[src/rtl/onehot_reg_bank8.sv]
// Eight-entry register bank written through a one-hot select from the
// upstream write-address decoder. Two registered read ports with
// write-through bypass. Multi-hot selects are blocked, flagged and counted.
module onehot_reg_bank8 #(
   parameter int WIDTH    = 16,
   parameter bit ZERO_REG = 1'b0,
   parameter int ERRW     = 4
) (
   input  logic             clk,
   input  logic             reset,
   input  logic [7:0]       wr_sel,
   input  logic [WIDTH-1:0] wr_data,
   input  logic [2:0]       rd_addr_a,
   input  logic [2:0]       rd_addr_b,
   output logic [WIDTH-1:0] rd_data_a,
   output logic [WIDTH-1:0] rd_data_b,
   output logic             sel_err,
   output logic [ERRW-1:0]  err_count,
   input  logic             clr_err
);

   localparam logic [ERRW-1:0] ERR_MAX = {ERRW{1'b1}};

   logic [WIDTH-1:0] regs [0:7];

   logic [3:0]       selCount;
   logic [2:0]       wrIdx;
   logic             selLegal;
   logic             selMulti;
   logic             wrEnable;
   logic [WIDTH-1:0] readNextA;
   logic [WIDTH-1:0] readNextB;

   // Classify the select by popcount and encode the selected entry index;
   // the index is only meaningful when exactly one bit is set.
   always_comb begin
      selCount = 4'd0;
      wrIdx    = 3'd0;
      for (int i = 0; i < 8; i++) begin
         selCount = selCount + {3'b000, wr_sel[i]};
         if (wr_sel[i]) begin
            wrIdx = 3'(i);
         end
      end
      selLegal = (selCount == 4'd1);
      selMulti = (selCount >= 4'd2);
      wrEnable = selLegal && !(ZERO_REG && (wrIdx == 3'd0));
   end

   // Next read values: hardwired zero entry first, then same-cycle write
   // bypass so a read never sees the value being overwritten, else storage.
   always_comb begin
      readNextA = regs[rd_addr_a];
      if (ZERO_REG && (rd_addr_a == 3'd0)) begin
         readNextA = '0;
      end else if (wrEnable && (wrIdx == rd_addr_a)) begin
         readNextA = wr_data;
      end

      readNextB = regs[rd_addr_b];
      if (ZERO_REG && (rd_addr_b == 3'd0)) begin
         readNextB = '0;
      end else if (wrEnable && (wrIdx == rd_addr_b)) begin
         readNextB = wr_data;
      end
   end

   // Register storage: cleared on reset, otherwise one legal write per cycle.
   always_ff @(posedge clk) begin
      if (reset) begin
         for (int i = 0; i < 8; i++) begin
            regs[i] <= '0;
         end
      end else if (wrEnable) begin
         regs[wrIdx] <= wr_data;
      end
   end

   // Registered read ports.
   always_ff @(posedge clk) begin
      if (reset) begin
         rd_data_a <= '0;
         rd_data_b <= '0;
      end else begin
         rd_data_a <= readNextA;
         rd_data_b <= readNextB;
      end
   end

   // Sticky error flag and saturating counter; a clear that coincides with
   // a new multi-hot select still records that new error.
   always_ff @(posedge clk) begin
      if (reset) begin
         sel_err   <= 1'b0;
         err_count <= '0;
      end else if (clr_err) begin
         sel_err   <= selMulti;
         err_count <= selMulti ? ERRW'(1) : '0;
      end else if (selMulti) begin
         sel_err <= 1'b1;
         if (err_count != ERR_MAX) begin
            err_count <= err_count + ERRW'(1);
         end
      end
   end

endmodule

[config.mk]
export PLATFORM = asap7
export DESIGN_NAME = onehot_reg_bank8
export DESIGN_NICKNAME = d
export VERILOG_FILES = /design/src/rtl/onehot_reg_bank8.sv
export SDC_FILE = /design/constraint.sdc
export NUM_CORES = 1
export LEC_CHECK = 0
export BUFFER_PORTS_ARGS = -buffer_cell BUFx4_ASAP7_75t_R
export CELL_PAD_IN_SITES_DETAIL_PLACEMENT = 1
export CELL_PAD_IN_SITES_GLOBAL_PLACEMENT = 1
export CORE_UTILIZATION = 49
export CORNER = TC
export CTS_CLUSTER_DIAMETER = 25
export DETAILED_ROUTE_END_ITERATION = 16
export MAX_ROUTING_LAYER = M5
export PLACE_DENSITY_LB_ADDON = 0.15
export SLEW_MARGIN = 20
export SYNTH_ARGS = -nofsm -noshare
export SYNTH_HDL_FRONTEND = slang
export SYNTH_SLANG_ARGS = --single-unit
[constraint.sdc]
# times in ps, capacitances in fF
create_clock -name clk -period 650 [get_ports clk]
set_clock_uncertainty 20 [all_clocks]
set_input_delay 65 -clock clk [delete_from_list [all_inputs] [get_ports clk]]
set_output_delay 65 -clock clk [all_outputs]
set_load 1 [all_outputs]
==> impl_metrics.yaml, run 1 <==
cells_and_area:
  diodes: 0
  area_delta_synth_final_pct: 7.23
  final_nets: 1164
  fin_area_um2: 151
  layout_commonest_cell: "DFFHQNx1"
  layout_common_cells: "165 x DFFHQNx1, 130 x OA211x2, 111 x INVx1, 109 x NAND2x1, 104 x AO21x1"
  drive_gt1_share_pct: 34.3
synth:
  synth_area_leaders: "DFFHQNx1 34%, OA211x2 11%, NOR3x1 7.3%"
  syn_inst: 1120
  synth_top_cell_area_share_pct: 34.2
  synth_top_cell_by_area: "DFFHQNx1"
  syn_area_um2: 141
  synth_flop_cell: "DFFHQNx1"
  ys_async_sr_fraction_pct: 0
  synth_cell_type_count: 31
  synth_warnings: 1
  synth_fp_nets: 1156
  ys_ff_latch: 165
  syn_avg_cell_area_um2: 0.126
  seq_area_frac_synth_pct: 34.2
worst_setup_path:
  crit_required_ps: 704
  reg2reg_setup_slack_ps: 405
  cp_common_cell: "FAx1"
  cp-start-kind: "input pin"
  criticalPathCategory: "in -> reg"
  end_kind: "flip-flop"
  crit_fanout: 22
  worstSetupPathDepth: 11
  path_buf_inv: 2
  r2r-end: "rd_data_b[2]$_SDFF_PP0_"
  path_cells: "BUFx4 -> FAx1 -> FAx1 -> FAx1 -> XOR2x2 -> OR4x1 -> NOR2x2 -> AND3x1 -> BUFx3 -> NOR3x1 -> AO21x2"
  reg2reg_from: "regs[3][2]$_SDFFCE_PN0P_"
  arrival_ps: 572
  max_stage_delay_ps: 80
  crit_end: "regs[2][10]$_SDFFCE_PN0P_"
  path_delay_family: "adder cells"
  reg2regPathDepth: 5
  slowest_stage: "FAx1"
  startpoint: "wr_sel[3]"
detailed_routing:
  drtIter0Drc: 242
  routed_wl_mm: 3.28
  antenna_left: 0
  post-route-drc-count: 0
  dr.pass1.iters: 4
  vias: 10100
  wire_per_inst_um: 2.59
  viasPerCell: 8.01
sta:
  fmax_ghz: 1.93
  maxSlewViolCount: 0
  fin_crit_ps: 518
  maxSlewHeadroom_pct: 19.6
  hold_viol: 0
  finalSetupTns_ps: 0
  worst_pin_slew_ps: 257
  setup_viol: 0
  rsz0062_at_grt: "no"
  period_share_pct: 79.6
global_routing:
  grt_overflow_total: 0
  grt.busiest_layer: "M2"
  grt_pass1_vias: 9113
  use_m4_pct: 2.24
  grt_max_degree: 83
  grtUsagem3_pct: 21.7
  grt_pass1_wl_mm: 5.00
  use_m2_pct: 27.9
  grt_usage_pct: 14.4
placement:
  post-dp-hpwl_mm: 2.10
  portBuffers: 69
  gp_congestion: 0.619
  dpl_cell_area_um2: 142
floorplanning:
  core_area_um2: 283
  die_w_um: 18.9
  start_util_pct: 49.7
  die_h_um: 18.9
  io_pins: 70
  die_area_um2: 359
  row_count: 62
run:
  max-cap-violations: 0
cts:
  clock_sinks: 165
  cts-buffers-inserted: 17
  clockRootBuffer: "BUFx4"
  cts_tree: "built"
  clk_path_buf_depth: 2
  htreeDepth: 4
  post-cts-setup-buffers: 0
  clk_latency_ps: 88
  clk_pin_slew_worst_paths_ps: 17
status:
  status: "complete, no violations"
pwr:
  p_leak_uw: 0.145
  peakVddDrop_uv: 1760
  power_density_mw_per_mm2: 4750
worst_hold_path:
  hold_path_class: "in -> reg"
-- area by class of cell --
type	count	area, um^2
clock buffers	22	4.64
clock inverters	10	2.17
fillers	1908	132
inverters	111	4.86
multi-input cells	726	76.9
flip-flops and latches	165	48.1
well taps	124	3.62
repair buffers	107	10.7
-- cell usage after synthesis, types with 3 or more instances --
master	count
XNOR2x2	4
AO21x2	40
OR2x2	4
BUFx4	5
NAND2x1	109
BUFx3	19
OR3x1	46
NOR3x1	64
FAx1	3
INVx1	111
BUFx6f	5
BUFx2	81
BUFx12f	8
OAI21x1	65
DFFHQNx1	165
AND3x1	38
OA21x2	67
NOR2x1	30
AND4x1	8
OA211x2	130
AO21x1	104
-- power by group --
group | switching (uW) | internal [uW]
combinational | 57.0 | 49.2
clock | 133 | 160
sequential | 5.97 | 312
total | 196 | 521
-- worst reg2reg max path: cells and delay by family (launching register included) --
kind | cells | stage delay (ps)
AND/OR/NAND/NOR | 2 | 46
flip-flops | 1 | 67
AO/OA/AOI/OAI | 3 | 105
-- layer usage --
metal / up-vias / wire length (um)
M7: - / 0
M6: 0 / 0
M5: 0 / 44
M4: 48 / 267
M3: 510 / 1530
M2: 5710 / 1430
M1: 3864 / -
-- registers in the layout, summed over array words and instances (netlist names) --
| name | flops |
|---|---|
| rd_data_a | 16 |
| regs | 128 |
| err_count | 4 |
| sel_err | 1 |
| rd_data_b | 16 |
-- how the worst min path moves through the flow --
stage,cells past startpoint,startpoint,endpoint
after floorplan,1,err_count[3]$_SDFFE_PP0P_,err_count[2]$_SDFFE_PP0P_
after global placement,1,err_count[3]$_SDFFE_PP0P_,err_count[2]$_SDFFE_PP0P_
after detailed placement,1,err_count[3]$_SDFFE_PP0P_,err_count[2]$_SDFFE_PP0P_
after CTS,4,clr_err,sel_err$_SDFFE_PP0P_
after global routing,4,clr_err,sel_err$_SDFFE_PP0P_
final,4,clr_err,sel_err$_SDFFE_PP0P_
-- kinds of logic (layout without fill, tap and decap cells) --
family / after synthesis / count (layout) / synth area share [%]
compound gates: 409 / 409 / 30.7
simple gates: 307 / 307 / 22.7
buf+inv: 229 / 250 / 11.2
flops: 165 / 165 / 34.2
xor+xnor: 7 / 7 / 0.818
fa+ha+maj: 3 / 3 / 0.435
-- timing repair --
| item | CTS | global route |
|---|---|---|
| gates resized for setup | 0 | 0 |
| hold buffers | 17 | 0 |
| hold endpoints to repair | 118 | 0 |
-- stage by stage --
step / utilization (%) / instances / power (uW) / hold slack (ps) / setup WS (ps)
after floorplan: - / 1120 / 411 / 36.5 / 149
after global placement: 50.3 / 1215 / 432 / 38.7 / 81.6
after detailed placement: 50.3 / 1215 / 433 / 40.8 / 59.3
after CTS: 53.2 / 1264 / 719 / 5.41 / 141
after global routing: 53.3 / 1265 / 733 / 5.85 / 117
final: 53.3 / 1265 / 718 / 9.30 / 132
(Power assumes the default switching activity.)
==> inputs of run 2 (changes only) <==
Settings changed: CORE_UTILIZATION 49 to 44.
Clock period 650 ps to 440 ps, I/O delays scaled along.
==> impl_metrics.yaml, run 2 (synthesis results as in run 1) <==
sta:
  period_share_pct: 103
  rsz0062_at_grt: "yes"
  whs_ps: 4.42
  hold_viol: 0
  setup_ws_ps: -12.6
  maxSlewHeadroom_pct: 48.0
  maxSlewViolCount: 0
  finalSetupTns_ps: -277
  fin_crit_ps: 453
  worst_pin_slew_ps: 166
  fmax_ghz: 2.21
  setup_viol: 56
cts:
  clk_latency_ps: 88
  clk_pin_slew_worst_paths_ps: 15
  cts-buffers-inserted: 17
  clockRootBuffer: "BUFx4"
  clock_sinks: 165
  cts_tree: "built"
  clk_path_buf_depth: 2
  htreeDepth: 4
pwr:
  seq_power_share_pct: 42.5
  power.internal_uw: 827
  power_density_mw_per_mm2: 6860
  p_sw_uw: 281
  peakVddDrop_uv: 2500
  swShare_pct: 25.3
  combPwrFrac_pct: 16.1
  power.share.clock_pct: 41.4
  p_leak_uw: 0.167
detailed_routing:
  wire_per_inst_um: 2.80
  vias: 10800
  drtIter0Drc: 174
  antenna_left: 0
  routed_wl_mm: 3.79
  viasPerCell: 7.96
  dr.pass1.iters: 4
  post-route-drc-count: 0
cells_and_area:
  layout.area.seq_um2: 48.1
  area_delta_synth_final_pct: 14.7
  drive_gt1_share_pct: 39.5
  regMostFlops: "regs"
  final_nets: 1247
  multi_input_area_um2: 77.7
  largest_reg_flops: 128
  reg_top3: "regs x128, rd_data_a x16, rd_data_b x16"
  layout_common_cells: "165 x DFFHQNx1, 130 x OA211x2, 111 x INVx1, 108 x NAND2x1, 104 x AO21x1"
  diodes: 0
  nFillCells: 2076
  layout_commonest_cell: "DFFHQNx1"
global_routing:
  grt_pass1_wl_mm: 5.34
  grt_max_degree: 118
  grt_usage_pct: 14.4
  grt_overflow_total: 0
  grt_pass1_vias: 9590
worst_setup_path:
  end_kind: "flip-flop"
  reg2regPathDepth: 5
  criticalPathCategory: "in -> reg"
  path_cells: "BUFx12f -> FAx1 -> FAx1 -> BUFx3 -> FAx1 -> XOR2x2 -> OR4x1 -> NOR2x2 -> AND3x2 -> BUFx6f -> NOR3x1 -> AO21x2"
  crit_fanout: 9
  crit_required_ps: 496
  slowest_stage: "FAx1"
  arrival_ps: 508
  max_stage_delay_ps: 64
  reg2reg_from: "regs[2][9]$_SDFFCE_PN0P_"
  r2r-end: "rd_data_a[9]$_SDFF_PP0_"
  cp_common_cell: "FAx1"
  cp-start-kind: "input pin"
  reg2reg_setup_slack_ps: 193
status:
  status: "finished with violations"
  violations: "negative setup slack"
floorplanning:
  die_w_um: 19.9
  row_count: 65
  io_pins: 70
  die_area_um2: 395
  core_area_um2: 313
  die_h_um: 19.9
  start_util_pct: 45.0
worst_hold_path:
  min_to: "rd_data_a[9]$_SDFF_PP0_"
  min_from: "wr_data[9]"
  hold_path_class: "in -> reg"
  holdPathStages: 4
placement:
  gp_congestion: 0.607
  post-dp-hpwl_mm: 2.29
  place_worst_setup_slack_ps: -110
  portBuffers: 69
run:
  max-cap-violations: 0
==> run 2: changes by cell type in the layout (fill, tap and decap cells not counted), sizes merged <==
cell,change
BUF,+88
CKINVDC,-5
==> run 2: worst max path at each step <==
stage / from / slack (ps) / endpoint / depth (start not counted)
after floorplan: wr_sel[1] / -38 / regs[4][11]$_SDFFCE_PN0P_ / 10
after global placement: wr_sel[1] / -103 / regs[0][11]$_SDFFCE_PN0P_ / 12
after detailed placement: wr_sel[1] / -110 / regs[0][11]$_SDFFCE_PN0P_ / 12
after CTS: wr_sel[1] / -1 / regs[3][9]$_SDFFCE_PN0P_ / 12
after global routing: wr_sel[0] / -16 / regs[2][11]$_SDFFCE_PN0P_ / 12
final: wr_sel[1] / -13 / regs[2][14]$_SDFFCE_PN0P_ / 12
==> run 2: worst max-delay path: cells and delay by family <==
family / cells / cell delay, ps
AOI/OAI and AO/OA: 1 / 30
xor gates and xnor gates: 1 / 39
adders and majority gates: 3 / 183
buffers and inverters: 3 / 69
and+or+nand+nor: 4 / 134
==> run 2: stage by stage <==
stage	util, %	total power, uW	area (um^2)	instances
2_1_floorplan	-	608	142	1120
3_3_place_gp	47.1	646	147	1259
3_5_place_dp	47.1	648	147	1259
4_1_cts	50.3	1100	157	1339
5_1_grt	51.6	1130	161	1354
6_report	51.6	1110	161	1354
==> run 2: layout make-up <==
cell class / count / area share [%]
multi-input combinational: 726 / 48.1
sequential: 165 / 29.8
timing repair buffer: 190 / 12.9
clock buffer: 27 / 3.57
inverter: 111 / 3.01
tap: 130 / 2.35
clock inverter: 5 / 0.289
==> run 2: timing repair <==
action,CTS,global route
gates cloned,0,10
gates resized for setup,1,47
endpoints found under the hold margin,164,1
setup buffers,3,2
endpoints found under the setup margin,122,146
hold buffers,45,1
pin swaps,3,1
==> run 2: routing by layer <==
layer / wire [um] / global-route usage [%]
M6: 0 / -
M4: 273 / 2.11
M2: 1620 / 27.4
M5: 49 / 1.94
M3: 1850 / 22.2
M7: 0 / -
==> run 2: power groups by stage <==
stage                     clock network [uW]  registers, uW  logic [uW]
after floorplan                            0            486         122
after global placement                     0            486         160
after detailed placement                   0            487         161
after CTS                                460            471         171
after global routing                     473            471         185
final                                    458            471         178
==> inputs of run 3 (changes only) <==
Settings changed: BUFFER_PORTS_ARGS -buffer_cell BUFx4_ASAP7_75t_R to not set, CORE_UTILIZATION 44 to 46, DONT_BUFFER_PORTS set to 1.
==> impl_metrics.yaml, run 3 (synthesis results as in run 1) <==
worst_hold_path:
  hold_path_class: "in -> reg"
  holdPathStages: 4
  min_to: "regs[1][15]$_SDFFCE_PN0P_"
  min_from: "wr_sel[2]"
sta:
  fmax_ghz: 2.34
  maxSlewViolCount: 0
  rsz0062_at_grt: "yes"
  period_share_pct: 97.1
  setup_ws_ps: 12.8
  maxSlewHeadroom_pct: 32.6
  fin_crit_ps: 427
  finalSetupTns_ps: 0
  setup_viol: 0
  hold_viol: 0
  worst_pin_slew_ps: 216
cts:
  cts-buffers-inserted: 17
  clk_latency_ps: 88
  htreeDepth: 4
  clk_path_buf_depth: 2
  cts_tree: "built"
  clockRootBuffer: "BUFx4"
  clk_pin_slew_worst_paths_ps: 19
  clock_sinks: 165
pwr:
  p_leak_uw: 0.150
  peakVddDrop_uv: 2250
  power_density_mw_per_mm2: 6790
  power_uw: 1040
floorplanning:
  core_area_um2: 301
  die_w_um: 19.5
  die_area_um2: 380
  row_count: 64
  start_util_pct: 46.7
  io_pins: 70
  die_h_um: 19.5
cells_and_area:
  layout_common_cells: "165 x DFFHQNx1, 130 x OA211x2, 111 x INVx1, 108 x NAND2x1, 104 x AO21x1"
  diodes: 0
  area_delta_synth_final_pct: 8.65
  largest_reg_flops: 128
  final_nets: 1195
  reg_top3: "regs x128, rd_data_a x16, rd_data_b x16"
  layout_commonest_cell: "DFFHQNx1"
  post-route-util_pct: 50.7
  drive_gt1_share_pct: 36.3
  final_cell_count_no_fill: 1300
  regMostFlops: "regs"
run:
  max-cap-violations: 0
global_routing:
  grt_max_degree: 130
  grt_overflow_total: 0
  grt_pass1_wl_mm: 5.38
  grt_usage_pct: 14.8
  grt_pass1_vias: 9643
worst_setup_path:
  slowest_stage: "FAx1"
  criticalPathCategory: "in -> reg"
  crit_fanout: 17
  path_cells: "FAx1 -> FAx1 -> BUFx3 -> FAx1 -> XOR2x2 -> OR4x1 -> OR3x1 -> BUFx10 -> OAI21x1 -> OA21x2 -> BUFx3"
  reg2reg_from: "regs[7][1]$_SDFFCE_PN0P_"
  r2r-end: "rd_data_b[1]$_SDFF_PP0_"
  cp-start-kind: "input pin"
  reg2reg_setup_slack_ps: 199
  max_stage_delay_ps: 61
  arrival_ps: 476
  crit_required_ps: 489
  reg2regPathDepth: 5
  cp_common_cell: "FAx1"
  end_kind: "flip-flop"
placement:
  gp_congestion: 0.623
  portBuffers: 0
  dp.cells: 1160
  post-dp-hpwl_mm: 2.11
  place_worst_setup_slack_ps: -74.5
detailed_routing:
  routed_wl_mm: 3.64
  wire_per_inst_um: 2.80
  vias: 10500
  drtIter0Drc: 202
  dr.pass1.iters: 4
  antenna_left: 0
  post-route-drc-count: 0
  viasPerCell: 8.04
status:
  status: "complete, no violations"
## run 3: cell types whose count changed in the layout (fill, tap and decap cells not counted), moves of 3 or more
cell	delta
BUFx3	-17
BUFx12f	-6
CKINVDCx6p67	+3
BUFx4f	-6
BUFx2	+51
BUFx4	-66
BUFx10	-3
BUFx6f	-11
## run 3: per-layer routing
metal | GRT usage (%) | wire [um] | share of wire [%]
M4 | 2.67 | 256 | 7.0
M5 | 1.74 | 46 | 1.3
M3 | 23.7 | 1820 | 50
M2 | 26.9 | 1510 | 42
M6 | - | 0 | 0
M7 | - | 0 | 0
## run 3: critical path, delay by kind of cell
kind                       cells  cell delay, ps
AOI/OAI and AO/OA              2              37
xor gates and xnor gates       1              37
adders and majority gates      3             172
buffers and inverters          3              73
and+or+nand+nor                2              97
## run 3: repair_timing
item,CTS,global route
setup endpoints to repair,0,105
setup buffers,0,5
hold buffers,95,6
endpoints found under the hold margin,165,23
## run 3: final cells by class
| class | count | area (um^2) |
|---|---|---|
| Fill cell | 1975 | 148 |
| Clock inverter | 12 | 1.92 |
| Timing Repair Buffer | 138 | 12.7 |
| Inverter | 111 | 4.86 |
| Sequential cell | 165 | 48.1 |
| Clock buffer | 20 | 4.45 |
| Multi-Input combinational cell | 726 | 77.2 |
| Tap cell | 128 | 3.73 |
## run 3: worst max path at each step
stage	start	end	cells after the start
floorplan	wr_sel[1]	regs[4][11]$_SDFFCE_PN0P_	10
global placement	wr_sel[1]	regs[3][9]$_SDFFCE_PN0P_	11
detailed placement	wr_sel[1]	regs[3][9]$_SDFFCE_PN0P_	11
CTS	wr_sel[1]	regs[5][10]$_SDFFCE_PN0P_	11
global route	wr_sel[0]	regs[3][9]$_SDFFCE_PN0P_	11
finish	wr_sel[0]	regs[5][10]$_SDFFCE_PN0P_	11
## run 3: per-stage QoR
step,hold slack [ps],instance area (um^2)
final,3.54,153
after floorplan,36.5,142
after global placement,33.4,137
after global routing,-2.02,153
after CTS,0.0244,151
after detailed placement,33.7,137
## run 3: report_power, final
| group | internal, uW | switching, uW |
|---|---|---|
| Sequential | 461 | 8.98 |
| Combinational | 68.3 | 70.0 |
| Clock | 231 | 199 |
